$ cat src/rtl/star_demux_pkg.sv
// Shared encodings for the star ring: route codes, demux FSM states and the
// broadcast address helper.
package star_demux_pkg;

    // Where the current packet goes.
    typedef enum logic [1:0] {
        ROUTE_LOC  = 2'd0,
        ROUTE_FWD  = 2'd1,
        ROUTE_BOTH = 2'd2
    } route_e;

    // Demux FSM: IDLE decodes headers, PKT_* hold the locked route until TLAST.
    typedef enum logic [1:0] {
        IDLE     = 2'd0,
        PKT_LOC  = 2'd1,
        PKT_FWD  = 2'd2,
        PKT_BOTH = 2'd3
    } state_e;

    // All-ones address of a destination field of the given width.
    function automatic logic [63:0] bcast_addr(input int unsigned width);
        if (width >= 64) begin
            return '1;
        end
        return (64'd1 << width) - 64'd1;
    endfunction

    // State entered when a multi-flit packet starts on the given route.
    function automatic state_e route_to_state(input route_e route);
        case (route)
            ROUTE_LOC:  return PKT_LOC;
            ROUTE_BOTH: return PKT_BOTH;
            default:    return PKT_FWD;
        endcase
    endfunction

endpackage

$ cat src/rtl/star_demux_bhand.sv
// Single-stage registered handshake buffer. The output valid comes straight
// from a flop, so it never depends combinationally on odata_rdy; the stage
// refills in the same cycle it drains, giving one flit per cycle.
module star_demux_bhand #(
    parameter int unsigned WIDTH = 65
) (
    input  logic             clk,
    input  logic             rst,
    input  logic [WIDTH-1:0] idata,
    input  logic             idata_vld,
    output logic             idata_rdy,
    output logic [WIDTH-1:0] odata,
    output logic             odata_vld,
    input  logic             odata_rdy
);

    logic [WIDTH-1:0] data_q;
    logic             vld_q;

    assign idata_rdy = !vld_q || odata_rdy;
    assign odata     = data_q;
    assign odata_vld = vld_q;

    // Load a new flit whenever the stage is empty or being drained this cycle.
    always_ff @(posedge clk or negedge rst) begin
        if (!rst) begin
            // NOTE: the data register is reset too because the outputs must read
            // zero while in reset; a plain pipeline register would not need it.
            vld_q  <= 1'b0;
            data_q <= '0;
        end else if (idata_rdy) begin
            // NOTE: non-blocking assignments keep every flop sampling the
            // pre-edge values, independent of statement order.
            vld_q <= idata_vld;
            if (idata_vld) begin
                data_q <= idata;
            end
        end
    end

endmodule

$ cat src/rtl/star_demux.sv
// Receive-side packet demultiplexer for the star-arbiter ring. The header flit's
// destination field picks local delivery, forwarding, or both (broadcast); the
// choice is held until TLAST. Each output is registered through its own buffer.
module star_demux
    import star_demux_pkg::*;
#(
    parameter int unsigned            DATA_WIDTH    = 64,
    parameter int unsigned            DEST_LSB      = 0,
    parameter int unsigned            DEST_WIDTH    = 8,
    parameter logic [DEST_WIDTH-1:0]  MY_ADDR       = '0,
    parameter int unsigned            PKT_CNT_WIDTH = 16
) (
    input  logic                     clk,
    input  logic                     rst,
    input  logic [DATA_WIDTH-1:0]    in_TDATA,
    input  logic                     in_TVALID,
    input  logic                     in_TLAST,
    output logic                     in_TREADY,
    output logic [DATA_WIDTH-1:0]    loc_TDATA,
    output logic                     loc_TVALID,
    output logic                     loc_TLAST,
    input  logic                     loc_TREADY,
    output logic [DATA_WIDTH-1:0]    nxt_TDATA,
    output logic                     nxt_TVALID,
    output logic                     nxt_TLAST,
    input  logic                     nxt_TREADY,
    output logic [PKT_CNT_WIDTH-1:0] loc_pkts,
    output logic [PKT_CNT_WIDTH-1:0] fwd_pkts
);

    localparam logic [DEST_WIDTH-1:0] BCAST = DEST_WIDTH'(bcast_addr(DEST_WIDTH));

    state_e                state_q;
    state_e                state_d;
    route_e                hdr_route;
    route_e                route;
    logic [DEST_WIDTH-1:0] dest;
    logic                  accept;
    logic                  route_loc;
    logic                  route_fwd;
    logic                  loc_vld;
    logic                  loc_rdy;
    logic                  nxt_vld;
    logic                  nxt_rdy;
    logic                  ready;
    logic [DATA_WIDTH:0]   flit;
    logic [DATA_WIDTH:0]   loc_flit;
    logic [DATA_WIDTH:0]   nxt_flit;

    assign dest   = in_TDATA[DEST_LSB +: DEST_WIDTH];
    assign flit   = {in_TLAST, in_TDATA};
    // Nothing is accepted while reset is held.
    assign in_TREADY = ready && rst;
    assign accept    = in_TVALID && in_TREADY;

    // Decode the destination field as if the current flit were a header.
    always_comb begin
        // NOTE: every combinational output gets a default first so no path
        // leaves it unassigned and infers a latch.
        hdr_route = ROUTE_FWD;
        if (dest == MY_ADDR) begin
            hdr_route = ROUTE_LOC;
        end else if (dest == BCAST) begin
            hdr_route = ROUTE_BOTH;
        end
    end

    // Effective route: live decode in IDLE, locked route inside a packet.
    always_comb begin
        route = hdr_route;
        case (state_q)
            PKT_LOC:  route = ROUTE_LOC;
            PKT_FWD:  route = ROUTE_FWD;
            PKT_BOTH: route = ROUTE_BOTH;
            default:  route = hdr_route;
        endcase
    end

    assign route_loc = (route == ROUTE_LOC) || (route == ROUTE_BOTH);
    assign route_fwd = (route == ROUTE_FWD) || (route == ROUTE_BOTH);

    // Steer the input handshake; a broadcast flit is written to both buffers
    // in the same cycle or to neither.
    always_comb begin
        loc_vld = 1'b0;
        nxt_vld = 1'b0;
        ready   = 1'b0;
        case (route)
            ROUTE_LOC: begin
                loc_vld = in_TVALID;
                ready   = loc_rdy;
            end
            ROUTE_FWD: begin
                nxt_vld = in_TVALID;
                ready   = nxt_rdy;
            end
            default: begin
                loc_vld = in_TVALID && nxt_rdy;
                nxt_vld = in_TVALID && loc_rdy;
                ready   = loc_rdy && nxt_rdy;
            end
        endcase
    end

    // Next state: open a packet on a non-final header, close it on TLAST.
    always_comb begin
        state_d = state_q;
        if (accept) begin
            if (state_q == IDLE) begin
                if (!in_TLAST) begin
                    state_d = route_to_state(hdr_route);
                end
            end else if (in_TLAST) begin
                state_d = IDLE;
            end
        end
    end

    // State register.
    always_ff @(posedge clk or negedge rst) begin
        if (!rst) begin
            state_q <= IDLE;
        end else begin
            state_q <= state_d;
        end
    end

    // Count packets whose final flit was accepted toward each output.
    always_ff @(posedge clk or negedge rst) begin
        if (!rst) begin
            loc_pkts <= '0;
            fwd_pkts <= '0;
        end else if (accept && in_TLAST) begin
            if (route_loc) begin
                loc_pkts <= loc_pkts + PKT_CNT_WIDTH'(1);
            end
            if (route_fwd) begin
                fwd_pkts <= fwd_pkts + PKT_CNT_WIDTH'(1);
            end
        end
    end

    star_demux_bhand #(
        .WIDTH (DATA_WIDTH + 1)
    ) u_loc_buf (
        .clk       (clk),
        .rst       (rst),
        .idata     (flit),
        .idata_vld (loc_vld),
        .idata_rdy (loc_rdy),
        .odata     (loc_flit),
        .odata_vld (loc_TVALID),
        .odata_rdy (loc_TREADY)
    );

    star_demux_bhand #(
        .WIDTH (DATA_WIDTH + 1)
    ) u_nxt_buf (
        .clk       (clk),
        .rst       (rst),
        .idata     (flit),
        .idata_vld (nxt_vld),
        .idata_rdy (nxt_rdy),
        .odata     (nxt_flit),
        .odata_vld (nxt_TVALID),
        .odata_rdy (nxt_TREADY)
    );

    assign {loc_TLAST, loc_TDATA} = loc_flit;
    assign {nxt_TLAST, nxt_TDATA} = nxt_flit;

endmodule

$ cat config.mk
export PLATFORM = asap7
export DESIGN_NAME = star_demux
export DESIGN_NICKNAME = d
export VERILOG_FILES = /design/src/rtl/star_demux_pkg.sv /design/src/rtl/star_demux_bhand.sv /design/src/rtl/star_demux.sv
export SDC_FILE = /design/constraint.sdc
export NUM_CORES = 1
export LEC_CHECK = 0
export BUFFER_PORTS_ARGS = -buffer_cell BUFx2_ASAP7_75t_R
export CELL_PAD_IN_SITES_DETAIL_PLACEMENT = 1
export CELL_PAD_IN_SITES_GLOBAL_PLACEMENT = 1
export CORE_MARGIN = 2
export CORE_UTILIZATION = 43
export CORNER = BC
export DETAILED_ROUTE_END_ITERATION = 10
export HOLD_SLACK_MARGIN = 3.0
export PLACE_DENSITY_LB_ADDON = 0.08
export SETUP_SLACK_MARGIN = 40.0
export SLEW_MARGIN = 5
export SYNTH_ARGS = -nofsm -noshare
export SYNTH_HDL_FRONTEND = slang
export SYNTH_SLANG_ARGS = --single-unit
$ cat constraint.sdc
# times in ps, capacitances in fF
create_clock -name clk -period 350 [get_ports clk]
set_clock_uncertainty 20 [all_clocks]
set_input_delay 52.5 -clock clk [delete_from_list [all_inputs] [get_ports clk]]
set_output_delay 52.5 -clock clk [all_outputs]
set_load 2 [all_outputs]
# After elaboration in Yosys (flattened, before gate mapping)
# Cells that the tools add are included.
[op_classes] muxes=10 n_reduce_logical=22 n_addsub=2 n_eq_ne=8
[op_table] operator="$add 16x1->16 const B" count=2
[op_table] operator="$mux 2" count=5
[op_table] operator="$eq 2x2->1 const B" count=4
[op_table] operator="$eq 8x8->1 const B" count=1
[op_table] operator="$logic_not 8->1" count=1
[op_table] operator="$reduce_and 2->1" count=4
[op_table] operator="$logic_and 1x1->1" count=6
[op_table] operator="$logic_not 2->1" count=3
[op_table] operator="$pmux 1 s2" count=3
[op_table] operator="$pmux 2 s3" count=1
[op_table] operator="$eq 2x1->1 const B" count=2
[op_table] operator="$logic_or 1x1->1" count=4
[op_table] operator="$pmux 2 s2" count=1
[op_table] operator="$reduce_and 3->1" count=1
[op_table] operator="$logic_not 1->1" count=2
[op_table] operator="$ne 2x2->1 const B" count=1
[op_table] operator="$reduce_bool 2->1" count=1
[totals] output_inout_bits=165 reg_bits=166 input_bits=70

# Logic depth before layout (Yosys ltp)
# Gate-level depths: netlist (run 1).
[depth] ltp_word=10 depth_mapped=8

# Hierarchy
# From an unflattened synthesis (run 1), not the netlist that was laid out.
[hier_totals] hier_cells=774 hier_area_um2=117.836
[by_module_without_submodules] module="star_demux_bhand" seq_area_each_um2=25.019 cells_per_inst=295 area_each_um2=44.906 instances=2
[by_module_without_submodules] module="star_demux" seq_area_each_um2=12.889 cells_per_inst=184 area_each_um2=28.023 instances=1

# Worst setup path after synthesis (run 1)
# No wires, ideal clock.
[synth_timing] path_kind="flip-flop to flip-flop" from="reg fwd_pkts[1]" to="reg fwd_pkts[15]" path_stages_with_launch=6 t_arrival_ps=220.7 setup_slack_ps=94.0 t_required_ps=314.7 period_less_slack_ps=256.0 setup_ps=15.3 path_buffers=0 cell_sequence="DFFASRHQNx1 -> OR5x1 -> OR4x2 -> OR5x1 -> OR5x1 -> XNOR2x1"
[synth_between] elab_chain_len=1
[synth_rtl] item="start: declaration" line="star_demux.sv:28" source="output logic [PKT_CNT_WIDTH-1:0] fwd_pkts"
[synth_rtl] item="start signal: assignment" line="star_demux.sv:138" source="fwd_pkts <= fwd_pkts + PKT_CNT_WIDTH'(1);"
[synth_rtl] item="$add 16x1->16" line="star_demux.sv:138"
# Every way passes these cells.
# A chain may end at the register's enable or synchronous reset.

# Final worst setup path (run 1)
[layout_timing] from="reg state_q[1]" to="reg u_nxt_buf.data_q[56], in the netlist u_nxt_buf.odata[56]"
[layout_between] elab_chain_len=5 word_cells_on_any_way=8 cone_classes="4 x eq/ne; 2 x mux; 2 x reduce/logical"
[layout_rtl] item="start: declaration" line="star_demux.sv:33" source="state_e state_q;"
[layout_rtl] item="start signal: assignment" line="star_demux.sv:124" source="state_q <= state_d;"
[layout_rtl] item="$eq 2x2->1 / $eq 2x1->1 (equally long branches)" line="star_demux.sv:71" source="case (state_q)"
[layout_rtl] item="$pmux 2 s3 *" line="star_demux.sv:71"
[layout_rtl] item="$eq 2x1->1 / $logic_not 2->1 (equally long branches)" line="star_demux.sv:88" source="case (route)"
[layout_rtl] item="$pmux 1 s2 *" line="star_demux.sv:88"
[layout_rtl] item="$reduce_and 2->1 (no line) *"
[layout_rtl] item="end signal: assignment" line="star_demux_bhand.sv:36" source="data_q <= idata;"
[layout_rtl] item="end: declaration" line="star_demux_bhand.sv:17" source="logic [WIDTH-1:0] data_q;"
# Mark *: on every way between the ends. The rest lies on a longest branch, timed or not.

==> impl_metrics.toml, run 1 <==
[global_routing]
use_m4 = 0.0506
grtUsageTotal = 0.0867
m2_usage = 0.182
grt_pass1_vias = 8179
busiest_layer = "M2"
grt_pass1_wl_mm = 4.49
grt_max_degree = 131
gr-total-overflow = 0
use_m3 = 0.167

[synthesis]
syn_inst = 738
ys_top_cells_by_area = "DFFASRHQNx1, OA21x2, NAND2x1, INVx1, XNOR2x2"
synth.largest_area_cell = "DFFASRHQNx1"
synthTopCellsByCount = "DFFASRHQNx1, INVx1, OA21x2"
synthFlopType = "DFFASRHQNx1"
yosys_register_bits = 166
syn_avg_cell_area_um2 = 0.150
async_flop_share = 1.00
syn_area_um2 = 111
yosysTopAreaCellShare = 0.568
yosysSeqAreaShare = 0.568
synth_cell_types = 28
yosysWarnings = 1

[clock_network]
clkTransAtPathRegs_ps = 15
cts.sinks = 166
cts_buffers = 17
htree_num_levels = 4
clockRootBuffer = "BUFx4"
cts_tree = "done"
clock_latency_ps = 65
clk_path_buf_depth = 2

[job]
max_cap_violations = 0

[timing]
setup_slack_ps = 5.41
finalCritPeriodShare = 0.985
report.final.slew_viol_count = 0
max_freq_mhz = 2900
tightest_slew_ps = 282
grt_setup_unrepaired = "false"
finalSetupViolCount = 0
hold_viol_final = 0
hold_ws_ps = 7.42
setup_tns_ps = 0
relSlewSlack = 0.120
post-route-min-period_ps = 345

[die]
die_w_um = 20.1
die_h_um = 20.1
start_util = 0.443
die_area_um2 = 402
core_area_um2 = 250
row_count = 58
num_io_pins = 235

[detailed_routing]
drcViolationCount = 0
totalWireLength_mm = 2.91
first_iter_violations = 296
via_per_inst = 6.00
vias = 8455
ant_nets = 0
wire_per_inst_um = 2.07
firstDrtPassIters = 2

[cells_and_area]
area_delta_synth_final_pct = 38.8
finish.utilization = 0.614
diodes = 0
final_nets = 1349
drive_above_1_share = 0.465

[setup_path]
cp-end-kind = "flip-flop"
ff2ff_setup_slack_ps = 5
slowest_delay_ps = 57
path_buf_inv = 1
critPathMaxFanout = 130
crit_slowest_cell = "DFFASRHQNx1"
cp_data_arrival_time_ps = 371
crit_path_start_kind = "flip-flop"
worst-setup-path-type = "reg2reg"
crit_chain = "OA211x2, OR4x2, BUFx24, NAND2x1, OA21x2"
worstPathRequired_ps = 376
critPathTopFamily = "simple AND/OR/NAND/NOR gates"

[placed_design]
routabilityCongestion = 0.546
dp_hpwl_mm = 2.03
port_buffers = 234
place_worst_setup_slack_ps = 54.8

[pwr]
p_total_uw = 2790
p_leak_uw = 0.0778
power_density_nw_per_um2 = 18100
ir_worst_vdd_uv = 5630

[hold_path]
hold_path.class = "in2reg"

[run_status]
outcome = "complete, no violations"
==> cells in the final DEF, fill, tap and decap left out, types with 3 or more instances in the layout <==
cell type,n
BUFx2,375
INVx1,166
DFFASRHQNx1,166
TIEHIx1,166
OA21x2,133
NAND2x1,132
XNOR2x2,19
BUFx10,16
OR3x1,12
OAI21x1,11
AND2x2,10
BUFx3,10
OR4x1,8
NOR2x1,7
XNOR2x1,7
OR5x1,6
OR4x2,5
INVx5,5
BUFx6f,5
AND4x1,3
OR2x2,3
OR3x4,3
==> area by class of cell <==
| type | instances | area [µm²] |
|---|---|---|
| Sequential cell | 166 | 62.9 |
| Tie cell | 166 | 7.26 |
| Clock inverter | 11 | 1.50 |
| Tap cell | 116 | 3.38 |
| Multi-Input combinational cell | 372 | 38.1 |
| Clock buffer | 21 | 4.02 |
| Timing Repair Buffer | 390 | 29.3 |
| Inverter | 166 | 7.26 |
| Fill cell | 1946 | 96.5 |
==> cell families (layout without fill, tap and decap cells) <==
family                 Yosys count  in the layout  share of synthesized area
AND/OR/NAND/NOR                191            191                      0.156
flip-flops                     166            166                      0.568
buffers and inverters          199            588                     0.0880
AO/OA/AOI/OAI                  155            155                      0.149
other                            1            166                   0.000395
XOR/XNOR                        26             26                     0.0386
==> worst reg2reg max path, stage delays in order, from the launching register on <==
cell and delay [ps]:
DFFASRHQNx1 57, OA211x2 44, OR4x2 36, BUFx24 25, NAND2x1 126, OA21x2 21
==> sequential cells by signal (all words and copies together) (netlist names) <==
| register | cells |
|---|---|
| u_loc_buf.odata | 65 |
| u_nxt_buf.odata_vld | 1 |
| u_nxt_buf.odata | 65 |
| state_q | 2 |
| u_loc_buf.odata_vld | 1 |
| loc_pkts | 16 |
| fwd_pkts | 16 |
==> per-stage QoR <==
stage,instance area [µm²],std cells
4_1_cts,153,1402
3_3_place_gp,137,1229
2_1_floorplan,118,903
3_5_place_dp,137,1229
5_1_grt,154,1408
6_report,154,1408
==> metal layers <==
| layer | wire [µm] | vias to the layer above |
|---|---|---|
| M1 | - | 3161 |
| M2 | 1060 | 4651 |
| M3 | 1360 | 509 |
| M4 | 360 | 134 |
| M5 | 134 | 0 |
| M6 | 0 | 0 |
| M7 | 0 | - |
==> path summary, 6_finish.rpt <==
check,startpoint,endpoint,depth (start not counted)
min,in_TDATA[14],u_loc_buf.odata[14],4
max,state_q[1],u_nxt_buf.odata[56],5
max reg2reg,state_q[1],u_nxt_buf.odata[56],5
min reg2reg,loc_pkts[15],loc_pkts[15],2
min in group asynchronous,rst,u_loc_buf.odata[40],4
max in group asynchronous,rst,fwd_pkts[12],5
==> repair_timing <==
| action | CTS | global route |
|---|---|---|
| hold buffers | 141 | 0 |
| resized for setup | 0 | 0 |
| setup buffers | 0 | 6 |
| endpoints found under the hold margin | 144 | 0 |
| endpoints found under the setup margin | 0 | 13 |
==> power by group <==
part	leakage [µW]	internal (µW)	total, µW	switching [µW]
logic	0.0531	549	1010	464
registers	0.0200	965	1140	173
clock network	0.00463	340	637	296
No activity file was read; power rests on OpenSTA's default activity.
==> inputs of run 2 (changes only) <==
- CORE_MARGIN: 2 -> default
==> run 2 against run 1 <==
- cell count rose by 0.50%
- first-iteration DRC count shrank 61%
- power rose by 1.0%
- sequential share of layout area shrank 0.25 points
- non-clock buffer count up 5
- design area is 0.62% higher
- critical path depth decreased by 1
- clock power is 6.8% higher
- global-route usage up 1.3 points
- combinational power hardly changed
==> impl_metrics.toml, run 2 (synthesis gave the netlist of run 1 again) <==
[timing]
max_freq_mhz = 3470
grt_setup_unrepaired = "false"
post-route-min-period_ps = 288
hold_viol_final = 0
finalCritPeriodShare = 0.823
relSlewSlack = 0.490
finalSetupViolCount = 0
report.final.slew_viol_count = 0
setup_tns_ps = 0
tightest_slew_ps = 163
hold_ws_ps = 6.40

[clock_network]
cts.sinks = 166
clock_latency_ps = 64
clockRootBuffer = "BUFx4"
cts_tree = "done"
clkTransAtPathRegs_ps = 15
cts_buffers = 17
htree_num_levels = 4
post_cts.repair.setup_buffers = 0
clk_path_buf_depth = 2

[die]
row_count = 59
die_w_um = 18.1
start_util = 0.435
die_area_um2 = 326
die_h_um = 18.1
num_io_pins = 235
core_area_um2 = 255

[placed_design]
routabilityCongestion = 0.549
placed_area_um2 = 138
dp_hpwl_mm = 1.86
port_buffers = 234

[detailed_routing]
m3_length_mm = 1.32
drcViolationCount = 0
wl_m2_mm = 1.01
totalWireLength_mm = 2.69
firstDrtPassIters = 4
first_iter_violations = 114
m4_length_um = 260
wire_per_inst_um = 1.90
ant_nets = 0
via_per_inst = 5.99
vias = 8480

[cells_and_area]
final_nets = 1354
final_common_cell = "BUFx2"
stdcell_area_um2 = 155
diodes = 0
area_delta_synth_final_pct = 39.6
nFillCells = 1949
finish.utilization = 0.608
final_cell_mix = "BUFx2, INVx1, DFFASRHQNx1, TIEHIx1, OA21x2"
drive_above_1_share = 0.467

[setup_path]
cp_data_arrival_time_ps = 216
worst-setup-path-type = "reg2out"
crit_path_start_kind = "flip-flop"
worstPathRequired_ps = 278
cp-end-kind = "output pin"
critPathMaxFanout = 10
ff2ff_setup_slack_ps = 63

[global_routing]
grt_max_degree = 59
grt_pass1_vias = 8302
grtUsageTotal = 0.0998
grt_pass1_wl_mm = 4.19
gr-total-overflow = 0

[job]
max_cap_violations = 0

[pwr]
p_leak_uw = 0.0779
power_density_nw_per_um2 = 18200
ir_worst_vdd_uv = 6010
p_total_uw = 2820

[hold_path]
hold_path.class = "in2reg"

[run_status]
outcome = "complete, no violations"
-- run 2: changes by cell type in the layout (fill, tap and decap cells not counted), moves of 2 or more --
cell and change:
BUFx2 +5, CKINVDCx6p67 +2, BUFx6f +2, BUFx3 -2, INVx4 -2, BUFx12 +2
-- run 2: cell type report --
cell class,count,area (µm²),area share
tap,118,3.44,0.0222
clock inverter,11,2.06,0.0133
inverter,166,7.26,0.0469
multi-input combinational,372,38.1,0.246
sequential,166,62.9,0.407
tie,166,7.26,0.0469
clock buffer,21,4.24,0.0274
timing repair buffer,395,29.4,0.190
-- run 2: power breakdown --
part | total, µW | leakage (µW) | switching (µW) | internal (µW)
Combinational | 996 | 0.0529 | 456 | 540
Clock | 680 | 0.00502 | 313 | 367
Sequential | 1140 | 0.0200 | 175 | 964
-- run 2: final timing paths --
kind	end	start	cells past startpoint
max	in_TREADY	state_q[0]	4
max in group asynchronous	u_nxt_buf.odata[55]	rst	5
min reg2reg	fwd_pkts[15]	fwd_pkts[15]	2
min	u_nxt_buf.odata[42]	in_TDATA[42]	4
min in group asynchronous	u_loc_buf.odata[21]	rst	4
max reg2reg	u_nxt_buf.odata[46]	state_q[0]	6
-- run 2: per-layer routing --
layer | vias to the layer above | track usage | share of wire
M1 | 3171 | - | -
M2 | 4709 | 0.220 | 0.38
M3 | 472 | 0.203 | 0.49
M4 | 128 | 0.0405 | 0.097
M5 | 0 | 0.0271 | 0.036
M6 | 0 | 0 | 0
M7 | - | 0 | 0
-- run 2: repair_timing --
item                                   in CTS  in global routing
resized for setup                           0                  0
hold buffers                              141                  6
endpoints found under the hold margin     151                  9
-- run 2: worst max-delay path: stages (launching register included) --
cell	delay [ps]
DFFASRHQNx1	73
OAI21x1	21
AO22x1	25
OA21x2	17
BUFx2	15
-- run 2: per-stage QoR --
step	setup slack [ps]	std cells
after floorplan	94.0	903
after detailed placement	48.2	1236
after CTS	60.9	1409
after global placement	50.5	1236
after global routing	53.9	1415
final	61.9	1415
==> inputs of run 3 (changes only) <==
- ABC_AREA: default -> 1
- clock period: 350 -> 300 ps (I/O delays scaled with it)
==> run 3 against run 2 <==
- clock power up 13%
- wire length up 26%
- combinational power down 43%
- worst hold slack worse by 0.62 ps
- sequential power down 31%
- clock-buffer cell count unchanged
- core utilization up 1.9 points
- critical path depth up 2
- sequential share of layout area down 6.5 points
- power down 24%
- first-iteration DRC count up 58%
- area after synthesis up 16%
- largest power group unchanged
- highest routed layer unchanged
==> impl_metrics.toml, run 3 <==
[setup_path]
ff2ff_path_depth = 9
cp_data_arrival_time_ps = 211
critPathMaxFanout = 5
crit_path_start_kind = "flip-flop"
critical_path.reg2reg.startpoint = "state_q[1]"
cp-end-kind = "output pin"
reg2reg_to = "u_nxt_buf.odata[50]"
worstPathRequired_ps = 235
worst-setup-path-type = "reg2out"
ff2ff_setup_slack_ps = 46

[timing]
finalSetupViolCount = 0
grt_setup_unrepaired = "true"
tightest_slew_ps = 302
hold_viol_final = 0
finalCritPeriodShare = 0.921
report.final.slew_viol_count = 0
max_freq_mhz = 3620
setup_tns_ps = 0
post-route-min-period_ps = 276
relSlewSlack = 0.0553

[die]
num_io_pins = 235
start_util = 0.438
die_w_um = 19.3
die_h_um = 19.3
core_area_um2 = 294
row_count = 63
die_area_um2 = 373

[detailed_routing]
ant_nets = 0
via_per_inst = 6.00
firstDrtPassIters = 4
first_iter_violations = 180
drcViolationCount = 0
vias = 10600
wire_per_inst_um = 1.92
totalWireLength_mm = 3.39

[clock_network]
cts.sinks = 166
clockRootBuffer = "BUFx4"
clock_latency_ps = 64
cts_buffers = 17
clkTransAtPathRegs_ps = 14
clk_path_buf_depth = 2
htree_num_levels = 4
cts_tree = "done"

[cells_and_area]
diodes = 0
final_nets = 1693
area_delta_synth_final_pct = 42.9
drive_above_1_share = 0.377
final_common_cell = "BUFx2"
stdcell_area_um2 = 184
final_cell_mix = "BUFx2, INVx1, DFFASRHQNx1, TIEHIx1, OAI21x1"

[synthesis]
async_flop_share = 1.00
yosysSeqAreaShare = 0.488
yosysTopAreaCellShare = 0.488
syn_area_um2 = 129
ys_top_cells_by_area = "DFFASRHQNx1, OAI21x1, INVx1, NOR2x1, AO21x1"
synth_cell_types = 25
yosys_register_bits = 166
synthFlopType = "DFFASRHQNx1"
yosysWarnings = 1
synthTopCellsByCount = "INVx1, DFFASRHQNx1, OAI21x1"
synth.largest_area_cell = "DFFASRHQNx1"
syn_avg_cell_area_um2 = 0.137
post-synth-top-count-cell = "INVx1"
syn_inst = 939

[hold_path]
whs_endpoint = "u_loc_buf.odata[0]"
hp-start = "in_TDATA[0]"
hold_path.class = "in2reg"
worstHoldPathCells = 4

[global_routing]
gr-total-overflow = 0
grt_max_degree = 109
use_m4 = 0.0269
use_m3 = 0.239
m2_usage = 0.245
busiest_layer = "M2"
grtUsageTotal = 0.111
grt_pass1_vias = 10600
grt_pass1_wl_mm = 5.29

[placed_design]
placed_area_um2 = 157
routabilityCongestion = 0.536
port_buffers = 234
dp_hpwl_mm = 2.16

[pwr]
ir_worst_vdd_uv = 5490
p_leak_uw = 0.0923
power_density_nw_per_um2 = 11600

[run_status]
outcome = "complete, no violations"

[job]
max_cap_violations = 0
==> run 3: layout make-up <==
cell class | instances | area [µm²]
flip-flops and latches | 166 | 62.9
fillers | 2391 | 110
multi-input cells | 479 | 51.4
clock buffers | 21 | 4.18
inverters | 246 | 10.8
well taps | 126 | 3.67
clock inverters | 11 | 1.46
tie cells | 166 | 7.26
repair buffers | 547 | 42.4
==> run 3: routing by layer <==
metal  share of wire  routed length (µm)
M2              0.37                1250
M3              0.51                1730
M4             0.076                 258
M5             0.045                 153
M6                 0                   0
M7                 0                   0
==> run 3: metrics by stage <==
step | power, µW | util | std cells | worst slack, ps | hold WS [ps]
floorplan | 1120 | - | 1104 | 41.1 | 8.10
global placement | 1280 | 0.534 | 1450 | 12.6 | 24.1
detailed placement | 1280 | 0.534 | 1450 | 10.8 | 23.8
CTS | 2120 | 0.620 | 1749 | 16.0 | 3.10
global route | 2190 | 0.626 | 1762 | 15.2 | 3.80
finish | 2130 | 0.626 | 1762 | 23.6 | 5.79
==> run 3: critical path, cell delays in order (launching register included) <==
cell and delay [ps]:
DFFASRHQNx1 55, INVx1 16, AOI21x1 16, NOR2x1 14, OAI21x1 18, NOR2x2 13, BUFx6f 15
==> run 3: power breakdown <==
group	leakage (µW)	internal [µW]	total (µW)	switching (µW)
clock network	0.00478	414	766	352
registers	0.0194	748	791	42.4
logic	0.0681	251	571	320
==> run 3: worst max path at each step <==
stage / startpoint / to / slack (ps) / depth (start not counted)
6_report: state_q[1] / in_TREADY / 24 / 6
5_1_grt: state_q[1] / in_TREADY / 15 / 6
4_1_cts: state_q[1] / in_TREADY / 16 / 6
3_5_place_dp: in_TDATA[5] / u_nxt_buf.odata[10] / 11 / 11
3_3_place_gp: in_TDATA[5] / u_nxt_buf.odata[51] / 13 / 11
2_1_floorplan: in_TDATA[5] / u_nxt_buf.odata[15] / 41 / 12
==> run 3: what timing repair did <==
action | 4_1_cts | 5_1_grt
resized for setup | 2 | 8
endpoints found under the setup margin | 1 | 71
setup buffers | 3 | 10
pin swaps | 2 | 2
hold buffers | 264 | 2
endpoints found under the hold margin | 225 | 13
gates cloned | 0 | 1
==> run 3: cell families (layout without fill, tap and decap cells) <==
| kind of cell | Yosys count | in the layout | synth area share |
|---|---|---|---|
| and+or+nand+nor | 219 | 219 | 0.173 |
| other | 1 | 166 | 0.000340 |
| buffers and inverters | 293 | 825 | 0.115 |
| xor gates and xnor gates | 14 | 14 | 0.0174 |
| DFF | 166 | 166 | 0.488 |
| AOI/OAI and AO/OA | 246 | 246 | 0.207 |
